### src/rtl/fb_pkg.sv
// Shared constants and state type for the ping-pong frame buffer scheduler.
package fb_pkg;
    localparam int FB_ADDR_W    = 15;
    localparam int PIX_W        = 2;
    localparam int FRAME_PIXELS = 23040;
    localparam int LAST_PIX     = FRAME_PIXELS - 1;
    localparam int DROP_W       = 8;

    typedef enum logic {
        ST_EMPTY,
        ST_READY
    } fbState_t;
endpackage

### src/rtl/fb_bank_ctrl.sv
// Bank bookkeeping: capture sync flag, write/read bank bits, EMPTY/READY
// hand-off FSM and the saturating dropped-frame counter.
module fb_bank_ctrl
    import fb_pkg::*;
(
    input  logic              clk,
    input  logic              rst,
    input  logic              i_syncHit,
    input  logic              i_frameEnd,
    input  logic              i_frameRelease,
    output logic              o_synced,
    output logic              o_wbank,
    output logic              o_rbank,
    output logic              o_ready,
    output logic [DROP_W-1:0] o_framesDropped
);
    fbState_t          r_state;
    fbState_t          w_nextState;
    logic              w_swap;
    logic              w_drop;
    logic              r_synced;
    logic              r_wbank;
    logic              r_rbank;
    logic [DROP_W-1:0] r_drops;

    always_ff @(posedge clk) begin
        if (rst) r_state <= ST_EMPTY;
        else     r_state <= w_nextState;
    end

    always_comb begin
        w_nextState = r_state;
        case (r_state)
            ST_EMPTY: if (i_frameEnd) w_nextState = ST_READY;
            ST_READY: if (i_frameRelease && !i_frameEnd) w_nextState = ST_EMPTY;
            default:  w_nextState = ST_EMPTY;
        endcase
    end

    // A finished frame is published unless the reader still holds the other bank.
    always_comb begin
        o_ready = (r_state == ST_READY);
        w_swap  = i_frameEnd && ((r_state == ST_EMPTY) || i_frameRelease);
        w_drop  = i_frameEnd && (r_state == ST_READY) && !i_frameRelease;
    end

    always_ff @(posedge clk) begin
        if (rst) begin
            r_synced <= 1'b0;
            r_wbank  <= 1'b0;
            r_rbank  <= 1'b1;
            r_drops  <= '0;
        end else begin
            if (i_syncHit) r_synced <= 1'b1;
            if (w_swap) begin
                r_rbank <= r_wbank;
                r_wbank <= ~r_wbank;
            end
            if (w_drop && (r_drops != {DROP_W{1'b1}})) r_drops <= r_drops + 1'b1;
        end
    end

    assign o_synced        = r_synced;
    assign o_wbank         = r_wbank;
    assign o_rbank         = r_rbank;
    assign o_framesDropped = r_drops;
endmodule

### src/rtl/fb_bank_scheduler.sv
// Shares a 2-bank single-port frame RAM between the capture writer (priority)
// and the AI frame reader, which only sees complete frames.
module fb_bank_scheduler
    import fb_pkg::*;
(
    input  logic                 clk,
    input  logic                 rst,
    input  logic                 cap_valid,
    input  logic [FB_ADDR_W-1:0] cap_addr,
    input  logic [PIX_W-1:0]     cap_data,
    input  logic                 rd_req,
    input  logic [FB_ADDR_W-1:0] rd_addr,
    output logic                 rd_gnt,
    output logic                 rd_valid,
    output logic [PIX_W-1:0]     rd_data,
    output logic                 frame_ready,
    input  logic                 frame_release,
    output logic [DROP_W-1:0]    frames_dropped,
    output logic [FB_ADDR_W:0]   ram_addr,
    output logic                 ram_we,
    output logic [PIX_W-1:0]     ram_wdata,
    input  logic [PIX_W-1:0]     ram_rdata
);
    logic w_inRange;
    logic w_addrZero;
    logic w_syncHit;
    logic w_capWrite;
    logic w_frameEnd;
    logic w_synced;
    logic w_wbank;
    logic w_rbank;
    logic w_ready;
    logic r_rdValid;

    // Pixel 0 both starts a frame and establishes sync, so it is written even when unsynced.
    assign w_inRange  = (cap_addr < FB_ADDR_W'(FRAME_PIXELS));
    assign w_addrZero = (cap_addr == '0);
    assign w_syncHit  = cap_valid && w_inRange && w_addrZero;
    assign w_capWrite = cap_valid && w_inRange && (w_synced || w_addrZero);
    assign w_frameEnd = w_capWrite && (cap_addr == FB_ADDR_W'(LAST_PIX));

    fb_bank_ctrl u_bankCtrl (
        .clk             (clk),
        .rst             (rst),
        .i_syncHit       (w_syncHit),
        .i_frameEnd      (w_frameEnd),
        .i_frameRelease  (frame_release),
        .o_synced        (w_synced),
        .o_wbank         (w_wbank),
        .o_rbank         (w_rbank),
        .o_ready         (w_ready),
        .o_framesDropped (frames_dropped)
    );

    assign rd_gnt    = !w_capWrite && rd_req && w_ready;
    assign ram_we    = w_capWrite;
    assign ram_wdata = cap_data;
    assign ram_addr  = w_capWrite ? {w_wbank, cap_addr} : {w_rbank, rd_addr};

    always_ff @(posedge clk) begin
        if (rst) r_rdValid <= 1'b0;
        else     r_rdValid <= rd_gnt;
    end

    assign rd_valid    = r_rdValid;
    assign rd_data     = r_rdValid ? ram_rdata : '0;
    assign frame_ready = w_ready;
endmodule

### config.mk
export PLATFORM = asap7
export DESIGN_NAME = fb_bank_scheduler
export DESIGN_NICKNAME = d
export VERILOG_FILES = /design/src/rtl/fb_pkg.sv /design/src/rtl/fb_bank_ctrl.sv /design/src/rtl/fb_bank_scheduler.sv
export SDC_FILE = /design/constraint.sdc
export NUM_CORES = 1
export LEC_CHECK = 0
export ABC_AREA = 1
export BUFFER_PORTS_ARGS = -buffer_cell BUFx2_ASAP7_75t_R
export CAP_MARGIN = 20
export CORE_UTILIZATION = 45
export CORNER = BC
export CTS_CLUSTER_SIZE = 28
export DETAILED_ROUTE_END_ITERATION = 10
export PLACE_DENSITY = 0.77
export SYNTH_ARGS = -nofsm -noshare
export SYNTH_HDL_FRONTEND = slang
export SYNTH_HIERARCHICAL = 1
export SYNTH_MINIMUM_KEEP_SIZE = 0
export SYNTH_SLANG_ARGS = --single-unit
### constraint.sdc
# times in ps, capacitances in fF
create_clock -name clk -period 224 [get_ports clk]
set_input_delay 11.2 -clock clk [delete_from_list [all_inputs] [get_ports clk]]
set_output_delay 11.2 -clock clk [all_outputs]
set_load 0.5 [all_outputs]
==> results.md, run 1 <==
- Status: complete, no violations
- CP startpoint kind: flop
- Post-detailed-routing wire length: 412 µm
- CTS max path bufs: 2
- Layout cell share with drive strength beyond 1: 39.8%
- Nets: 291
- CP Max Fanout: 17
- Post-route ant nets: 0
- Worst R2R Path Depth: 12
- Post-cts sizing count: 0
- Pleak: 0.0170 µW
- Compound-Gate Fraction of Synth Area: 19.3%
- Clock slew at reported path FFs: 19 ps
- Routed via count: 1652
- Worst vdd ir: 1.79 mV
- Sequential element share of the synthesized area: 17.7%
- Clk sinks: 13
- Largest family of logic cells by synthesized area: simple AND/OR/NAND/NOR gates
- M4 WL: 60 µm
- Total iterations of the first detailed-routing run: 2
- Final Wtd Congestion: 0.538
- F_max: 4680 MHz
- Skew final: 2.39 ps
- Commonest register cell after synthesis: DFFHQNx1
- I/O pins: 71
- CTS Buf Count: 3
- Finish-stage setup viols: 0
- Initial core utilization: 46.4%
- # diodes: 0
- Worst Hold Depth: 3
- Die Span Y: 8.91 µm
- Overall routing resource usage: 6.89%
- # placed instances: 296
- Distinct cells, synth: 26
- Core ar.: 46.3 µm²
- Max-slew violations: 0
- Vias in the first global route: 1765
- M3 Wirelength: 186 µm
- Synthesized area: 21.5 µm²
- PortBufs: 66
- Final min period: 214 ps
- Clock Latency Late Sink: 31 ps
- Die area: 79.3 µm²
- Origin of the worst min-delay path: frame_release
- Crit path capture type: output port
- Avg Synthesized Cell Area: 0.116 µm²
- Worst Max-Slew Pin Slew: 89.4 ps
- Post-Syn Instances: 185
- Unrepaired setup endpoints after global routing: no
- Final Hold Viols: 0
- Synth warn: 33
- Simple-Gate Fraction of Synth Area: 49.5%
- Worst EP required: 213 ps
- Hold EP: u_bankCtrl/o_ready
- Hpwl dp: 358 µm
- Post-CTS Setup Bufs: 0
- Synth area leaders: DFFHQNx1 18%, NAND2x1 17%, NAND3x1 13%
- Adder-Cell Fraction of Synth Area: 0%
- Final Non-Filler Cells: 301
- WS Path Type: reg2out
- Tightest Hold Check Type: in2reg
- Largest net degree at the start of global routing: 18
- Row count: 25
- DRC Markers: 0
- Wl on M2: 133 µm
- Arrival time at the worst endpoint: 202 ps
- Chip width: 8.91 µm
- First-pass GRT wire length: 707 µm
- Fraction of synthesized cell area in xor and xnor cells: 3.06%
- Max_cap viols: 0
- Pwr dens: 6880 nW/µm²
- Synth top area share: 17.7%
- Count of state elements after synthesis: 13
- R2R Path Start: u_bankCtrl/o_synced
- Post-synth top area cell: DFFHQNx1
- R2R Setup Slk: 18 ps
- CTS Root Cell: BUFx2
- Fin crit share: 95.4%
- CTS H-Tree Depth: 1
- Area Overhead vs Synth: 27.6%
- Mapped Nets: 224
- First DRT Iteration DRCs: 9
- Vias per cell: 5.49
- Total power: 188 µW
- CTS tree: built
- Fraction of registers with async set/reset: 0%
- Worst R2R End: u_bankCtrl/o_framesDropped[0]
- CTS Hold Bufs: 1
- Grt total ovfl: 0
- Relative slew margins: 72.1%
- Avg WL per Cell: 1.37 µm
==> per-layer routing <==
layer	up-vias	global-route usage [%]	share of wire (%)
M1	712	-	-
M2	811	11.8	32
M3	88	13.6	45
M4	39	4.93	15
M5	2	3.46	7.5
M6	0	0	0
M7	-	0	0
==> worst max-delay path: stages, from the launching register on <==
cell and delay (ps):
DFFHQNx1 36, INVx1 9, INVx1 7, AOI211x1 16, NAND2x2 12, BUFx3 31
NAND2x1 29, NOR2x1 10, BUFx2 14
==> cell usage after synthesis, types with 2 or more instances <==
master and instances:
NAND2x1 42, INVx1 24, OAI21x1 20, NAND3x1 17, NOR2x1 16, DFFHQNx1 13, AOI21x1 9, NOR2x2 7
AND2x2 4, NAND2x2 4, OA21x2 4, BUFx2 3, BUFx4f 3, NOR3x1 3, XOR2x2 3, AND3x1 2
AO21x1 2
==> how the worst max path moves through the flow <==
stage / from / to / cells past startpoint
6_report: u_bankCtrl/o_synced / rd_gnt / 8
5_1_grt: u_bankCtrl/o_synced / rd_gnt / 8
4_1_cts: u_bankCtrl/o_synced / rd_gnt / 8
3_5_place_dp: u_bankCtrl/o_synced / u_bankCtrl/o_framesDropped[0] / 12
3_3_place_gp: u_bankCtrl/o_synced / u_bankCtrl/o_framesDropped[0] / 12
2_1_floorplan: u_bankCtrl/o_synced / u_bankCtrl/o_framesDropped[0] / 12
==> state kept, by name, indices dropped and copies added, names as in the netlist <==
| signal | flops |
|---|---|
| u_bankCtrl/o_ready | 1 |
| rd_valid | 1 |
| u_bankCtrl/o_rbank | 1 |
| u_bankCtrl/o_framesDropped | 8 |
| u_bankCtrl/o_synced | 1 |
| u_bankCtrl/o_wbank | 1 |
==> area by class of cell <==
class	count	area, µm²
well taps	50	1.46
fillers	264	18.9
repair buffers	70	5.15
inverters	27	1.27
multi-input cells	137	15.4
clock buffers	4	0.292
flip-flops and latches	13	3.79
==> cells in the final DEF, fill, tap and decap left out, types with 3 or more instances in the layout <==
master    synthesis  layout
BUFx2             3      71
NAND2x1          42      42
INVx1            24      24
OAI21x1          20      20
NAND3x1          17      17
NOR2x1           16      16
DFFHQNx1         13      13
AOI21x1           9       9
NOR2x2            7       7
NAND2x2           4       4
AND2x2            4       4
OA21x2            4       4
NOR3x1            3       3
BUFx3             0       3
XOR2x2            3       3
==> kinds of logic (layout without fill, tap and decap cells) <==
logic type,Yosys count,after routing
XOR/XNOR,4,4
flip-flops,13,13
AND/OR/NAND/NOR,97,97
buffers and inverters,35,101
AO/OA/AOI/OAI,36,36
==> where the power goes <==
| part | internal, µW | leakage (µW) | total (µW) | switching [µW] |
|---|---|---|---|---|
| combinational | 24.3 | 0.0148 | 48.3 | 24.0 |
| clock | 23.8 | 0.000174 | 53.0 | 29.2 |
| sequential | 87.0 | 0.00210 | 87.0 | 0.0000502 |
| total | 135 | 0.0170 | 188 | 53.2 |
==> metrics by stage <==
step | utilization (%) | hold slack [ps] | area [µm²] | setup WS, ps | TNS, ps
4_1_cts | 59.1 | 1.83 | 27.4 | 11.8 | 0
5_1_grt | 59.1 | 0.443 | 27.4 | 0.580 | 0
3_5_place_dp | 58.4 | 22.4 | 27.0 | 15.9 | 0
3_3_place_gp | 58.4 | 22.4 | 27.0 | 18.6 | 0
2_1_floorplan | - | 9.24 | 21.5 | -1.76 | -2.75
6_report | 59.1 | 2.10 | 27.4 | 10.4 | 0
Note: power is estimated with default switching activity, not from simulation.
==> run 2, diff against run 1 <==
CORE_UTILIZATION = 44   (was 45)
PLACE_DENSITY = 0.76   (was 0.77)
SYNTH_HIERARCHICAL = not set   (was 1)
SYNTH_MINIMUM_KEEP_SIZE = not set   (was 0)
==> run 2 against run 1 <==
  * Combinational power is 7.2% lower
  * Non-clock buffer count stayed put
  * Clock-buffer cell count stayed put
  * Power is 1.3% lower
  * Maximum frequency is 11% higher
==> results.md, run 2 <==
- First-pass GRT wire length: 659 µm
- Most frequent cells after synthesis: 24 x AND2x2, 21 x INVx1, 21 x NOR2x1, 16 x AO21x1, 15 x NAND3x1
- Post-route setup TNS: 0 ps
- Initial core utilization: 46.1%
- CP Max Fanout: 16
- Max reg flops: 8
- Hpwl dp: 339 µm
- Overall routing resource usage: 6.63%
- CTS H-Tree Depth: 1
- Vias per cell: 5.55
- Synth warn: 1
- Row count: 24
- Arrival time at the worst endpoint: 181 ps
- Post-detailed-routing wire length: 383 µm
- Post-route ant nets: 0
- Mapped Nets: 215
- Worst EP required: 213 ps
- CTS Root Cell: BUFx2
- # diodes: 0
- Commonest register cell after synthesis: DFFHQNx1
- Clock slew at reported path FFs: 17 ps
- Synthesized area: 19.9 µm²
- Worst Max-Slew Pin Slew: 76.9 ps
- Grt total ovfl: 0
- Count leader, synth: AND2x2
- Synth area leaders: DFFHQNx1 19%, NAND3x1 12%, AND2x2 11%
- First DRT Iteration DRCs: 18
- CTS max path bufs: 2
- Most frequent cells in the layout: 71 x BUFx2, 24 x AND2x2, 21 x INVx1, 21 x NOR2x1, 16 x AO21x1
- Final Wtd Congestion: 0.508
- Area Overhead vs Synth: 31.1%
- Post-Syn Instances: 176
- Setup WS post-layout: 31.7 ps
- Fin crit share: 85.8%
- CTS Buf Count: 3
- Unrepaired setup endpoints after global routing: no
- Core ar.: 43.0 µm²
- Post-synth top area cell: DFFHQNx1
- Skew final: 2.41 ps
- Layout cell share with drive strength beyond 1: 45.9%
- CP startpoint kind: input pin
- Sequential element share of the synthesized area: 19.1%
- Fraction of registers with async set/reset: 0%
- Clock Latency Late Sink: 31 ps
- CTS tree: built
- Count of state elements after synthesis: 13
- Status: complete, no violations
- Final Hold Viols: 0
- Routed via count: 1610
- Clk sinks: 13
- Max_cap viols: 0
- Fillers: 264
- Pleak: 0.0158 µW
- Distinct cells, synth: 23
- Avg WL per Cell: 1.32 µm
- Pwr dens: 7140 nW/µm²
- Total iterations of the first detailed-routing run: 2
- DRC Markers: 0
- Crit path capture type: output port
- Die Span Y: 8.72 µm
- Chip width: 8.72 µm
- Avg Synthesized Cell Area: 0.113 µm²
- PortBufs: 66
- I/O pins: 71
- Die area: 76.0 µm²
- Vias in the first global route: 1604
- Final min period: 192 ps
- Max-slew violations: 0
- Most common library cell in the layout ignoring fill and taps: BUFx2
- Synth top area share: 19.1%
- WS Path Type: in2out
- Relative slew margins: 76.0%
- Largest net degree at the start of global routing: 17
- Finish-stage setup viols: 0
- Nets: 282
- Worst vdd ir: 1.90 mV
- Place WS: 25.9 ps
- F_max: 5200 MHz
- Tightest Hold Check Type: in2reg
==> run 2: changes by cell type after synthesis, sizes merged, moves of 3 or more <==
| cell | change |
|---|---|
| OA21 | -3 |
| OAI21 | -9 |
| AO21 | +14 |
| NAND2 | -30 |
| INV | -3 |
| AOI21 | +5 |
| AND2 | +20 |
==> run 2: cell families after synthesis <==
family / Yosys count / synth area share, %
flops: 13 / 19.1
xor+xnor: 5 / 4.04
compound gates: 43 / 23.1
buf+inv: 32 / 9.25
simple gates: 83 / 44.5
==> run 2: final timing paths <==
path	from	end	slack (ps)	cells after the start
max	cap_addr[12]	rd_gnt	32	9
min reg2reg	u_bankCtrl.o_framesDropped[7]	u_bankCtrl.o_framesDropped[7]	41	1
max reg2reg	u_bankCtrl.o_framesDropped[1]	u_bankCtrl.o_framesDropped[6]	33	7
min	rd_req	rd_valid	5	3
==> run 2: layout make-up <==
cell class / count / area, µm² / share of cell area, %
Multi-Input combinational cell: 131 / 14.2 / 54.7
Timing Repair Buffer: 70 / 5.21 / 20.0
Sequential cell: 13 / 3.79 / 14.6
Tap cell: 48 / 1.40 / 5.38
Inverter: 24 / 1.11 / 4.26
Clock buffer: 4 / 0.292 / 1.12
==> run 2: power by group <==
part | switching, µW | leakage, µW | internal [µW]
logic | 20.9 | 0.0135 | 23.9
registers | 0.000100 | 0.00210 | 87.0
clock network | 30.2 | 0.000174 | 23.8
total | 51.1 | 0.0158 | 135
==> run 2: repair_timing <==
action | CTS | global route
gates resized for setup | 0 | 0
setup buffers | 0 | 0
endpoints found under the hold margin | 6 | 0
hold buffers | 1 | 0
==> run 2: critical path: stages <==
cell     delay, ps
BUFx2           13
INVx1            7
NOR2x1          11
NAND2x2         12
OAI21x1         21
AOI21x1         28
INVx2           32
AND3x2          29
BUFx2           14
==> run 2: through the flow <==
stage | std cells | hold WS (ps) | utilization [%] | total power [µW] | instance area, µm²
final | 290 | 4.51 | 60.5 | 186 | 26.0
after global routing | 290 | 3.45 | 60.5 | 191 | 26.0
after CTS | 290 | 3.94 | 60.5 | 187 | 26.0
after detailed placement | 285 | 22.4 | 59.6 | 135 | 25.7
after global placement | 285 | 22.4 | 59.6 | 135 | 25.7
after floorplan | 176 | 14.2 | - | 110 | 19.9
==> run 2: metal layers <==
layer  share of wire, %  vias to the layer above  track usage [%]  wire length [µm]
M2                   37                      771             13.9               142
M5                   11                        2             4.55                41
M4                  9.4                       54             2.73                36
M6                    0                        0                0                 0
M1                    -                      692                -                 -
M3                   42                       91             11.6               162
M7                    0                        -                0                 0
==> run 3, diff against run 2 <==
RECOVER_POWER = 100   (was not set)
==> run 3 against run 2 <==
  * Flip-flop and latch count unchanged
  * Sequential power about the same
  * Combinational power about the same
  * Maximum frequency decreased by 3.7%
==> results.md, run 3 (synthesized netlist as in run 2, its figures left out) <==
- Pwr dens: 7190 nW/µm²
- Nets: 282
- Pleak: 0.0155 µW
- Final Wtd Congestion: 0.508
- Arrival time at the worst endpoint: 189 ps
- FF/Latch Area: 3.79 µm²
- Worst EP required: 213 ps
- Most common library cell in the layout ignoring fill and taps: BUFx2
- Layout cell share with drive strength beyond 1: 45.0%
- Skew final: 2.40 ps
- Max-slew violations: 0
- Final Hold Viols: 0
- Post-CTS Setup Bufs: 0
- Max_cap viols: 0
- CP Max Fanout: 16
- Final Util: 60.1%
- Routed via count: 1612
- Tightest Hold Check Type: in2reg
- Overall routing resource usage: 6.63%
- Hpwl dp: 339 µm
- First DRT Iteration DRCs: 16
- # diodes: 0
- CTS Buf Count: 3
- Post-detailed-routing wire length: 384 µm
- CTS H-Tree Depth: 1
- F_max: 5010 MHz
- Largest net degree at the start of global routing: 17
- Post-route ant nets: 0
- Final min period: 200 ps
- Die Span Y: 8.72 µm
- CTS tree: built
- DRC Markers: 0
- Clk sinks: 13
- Initial core utilization: 46.1%
- Multi-input gate area: 14.2 µm²
- Finish-stage setup viols: 0
- PortBufs: 66
- Fillers: 265
- CTS max path bufs: 2
- Max reg flops: 8
- Relative slew margins: 76.0%
- Most frequent cells in the layout: 74 x BUFx2, 24 x AND2x2, 22 x INVx1
- First-pass GRT wire length: 659 µm
- Chip width: 8.72 µm
- Unrepaired setup endpoints after global routing: no
- Worst vdd ir: 1.90 mV
- WS Path Type: in2out
- Status: complete, no violations
- I/O pins: 71
- Vias per cell: 5.56
- Avg WL per Cell: 1.32 µm
- CP startpoint kind: input pin
- Post-cts sizing count: 0
- Clock slew at reported path FFs: 17 ps
- Grt total ovfl: 0
- Worst Max-Slew Pin Slew: 76.9 ps
- Post-route setup TNS: 0 ps
- CTS Root Cell: BUFx2
- Core ar.: 43.0 µm²
- Crit path capture type: output port
- Vias in the first global route: 1604
- Fin crit share: 89.2%
- Row count: 24
- Clock Latency Late Sink: 31 ps
- Total iterations of the first detailed-routing run: 2
- Die area: 76.0 µm²
- Area Overhead vs Synth: 30.2%
[run 3: layout make-up]
cell class                 count  share of cell area, %
tap                           48                   5.41
timing repair buffer          70                   19.7
sequential                    13                   14.7
multi-input combinational    131                   54.8
clock buffer                   4                   1.13
inverter                      24                   4.23
[run 3: stage by stage]
stage / std cells / setup slack [ps] / hold slack (ps) / power [µW] / cell area [µm²]
after floorplan: 176 / 46.4 / 14.2 / 110 / 19.9
after global placement: 285 / 29.0 / 22.4 / 135 / 25.7
after detailed placement: 285 / 25.9 / 22.4 / 135 / 25.7
after CTS: 290 / 30.3 / 3.94 / 187 / 26.0
after global routing: 290 / 15.1 / 3.45 / 191 / 25.9
final: 290 / 24.3 / 4.53 / 186 / 25.9
[run 3: where the power goes]
group,switching (µW),internal [µW],total [µW]
Clock,30.2,23.8,54.0
Sequential,0.000100,87.0,87.0
Combinational,20.9,23.9,44.8
Total,51.2,135,186
[run 3: routing by layer]
layer	wire length [µm]	up-vias	track usage (%)
M2	142	773	13.9
M4	36	54	2.73
M3	163	91	11.6
M6	0	0	0
M5	41	2	4.55
M1	-	692	-
M7	0	-	0
[run 3: path summary, 6_finish.rpt]
path,from,to,slack (ps),depth (start not counted)
setup / recovery,cap_addr[12],ram_addr[1],24,10
hold / removal,rd_req,rd_valid,5,3
setup reg to reg,u_bankCtrl.o_framesDropped[1],u_bankCtrl.o_framesDropped[6],31,7
hold reg to reg,u_bankCtrl.o_framesDropped[7],u_bankCtrl.o_framesDropped[7],41,1
[run 3: repair_timing]
action	CTS	global route
hold buffers	1	0
endpoints found under the hold margin	6	0
setup endpoints to repair	0	0
[run 3: worst max-delay path: stages]
cell,delay [ps]
BUFx2,13
INVx1,7
NOR2x1,11
NAND2x2,12
OAI21x1,21
AOI21x1,25
BUFx2,32
AND2x2,22
AO21x1,15
BUFx2,13
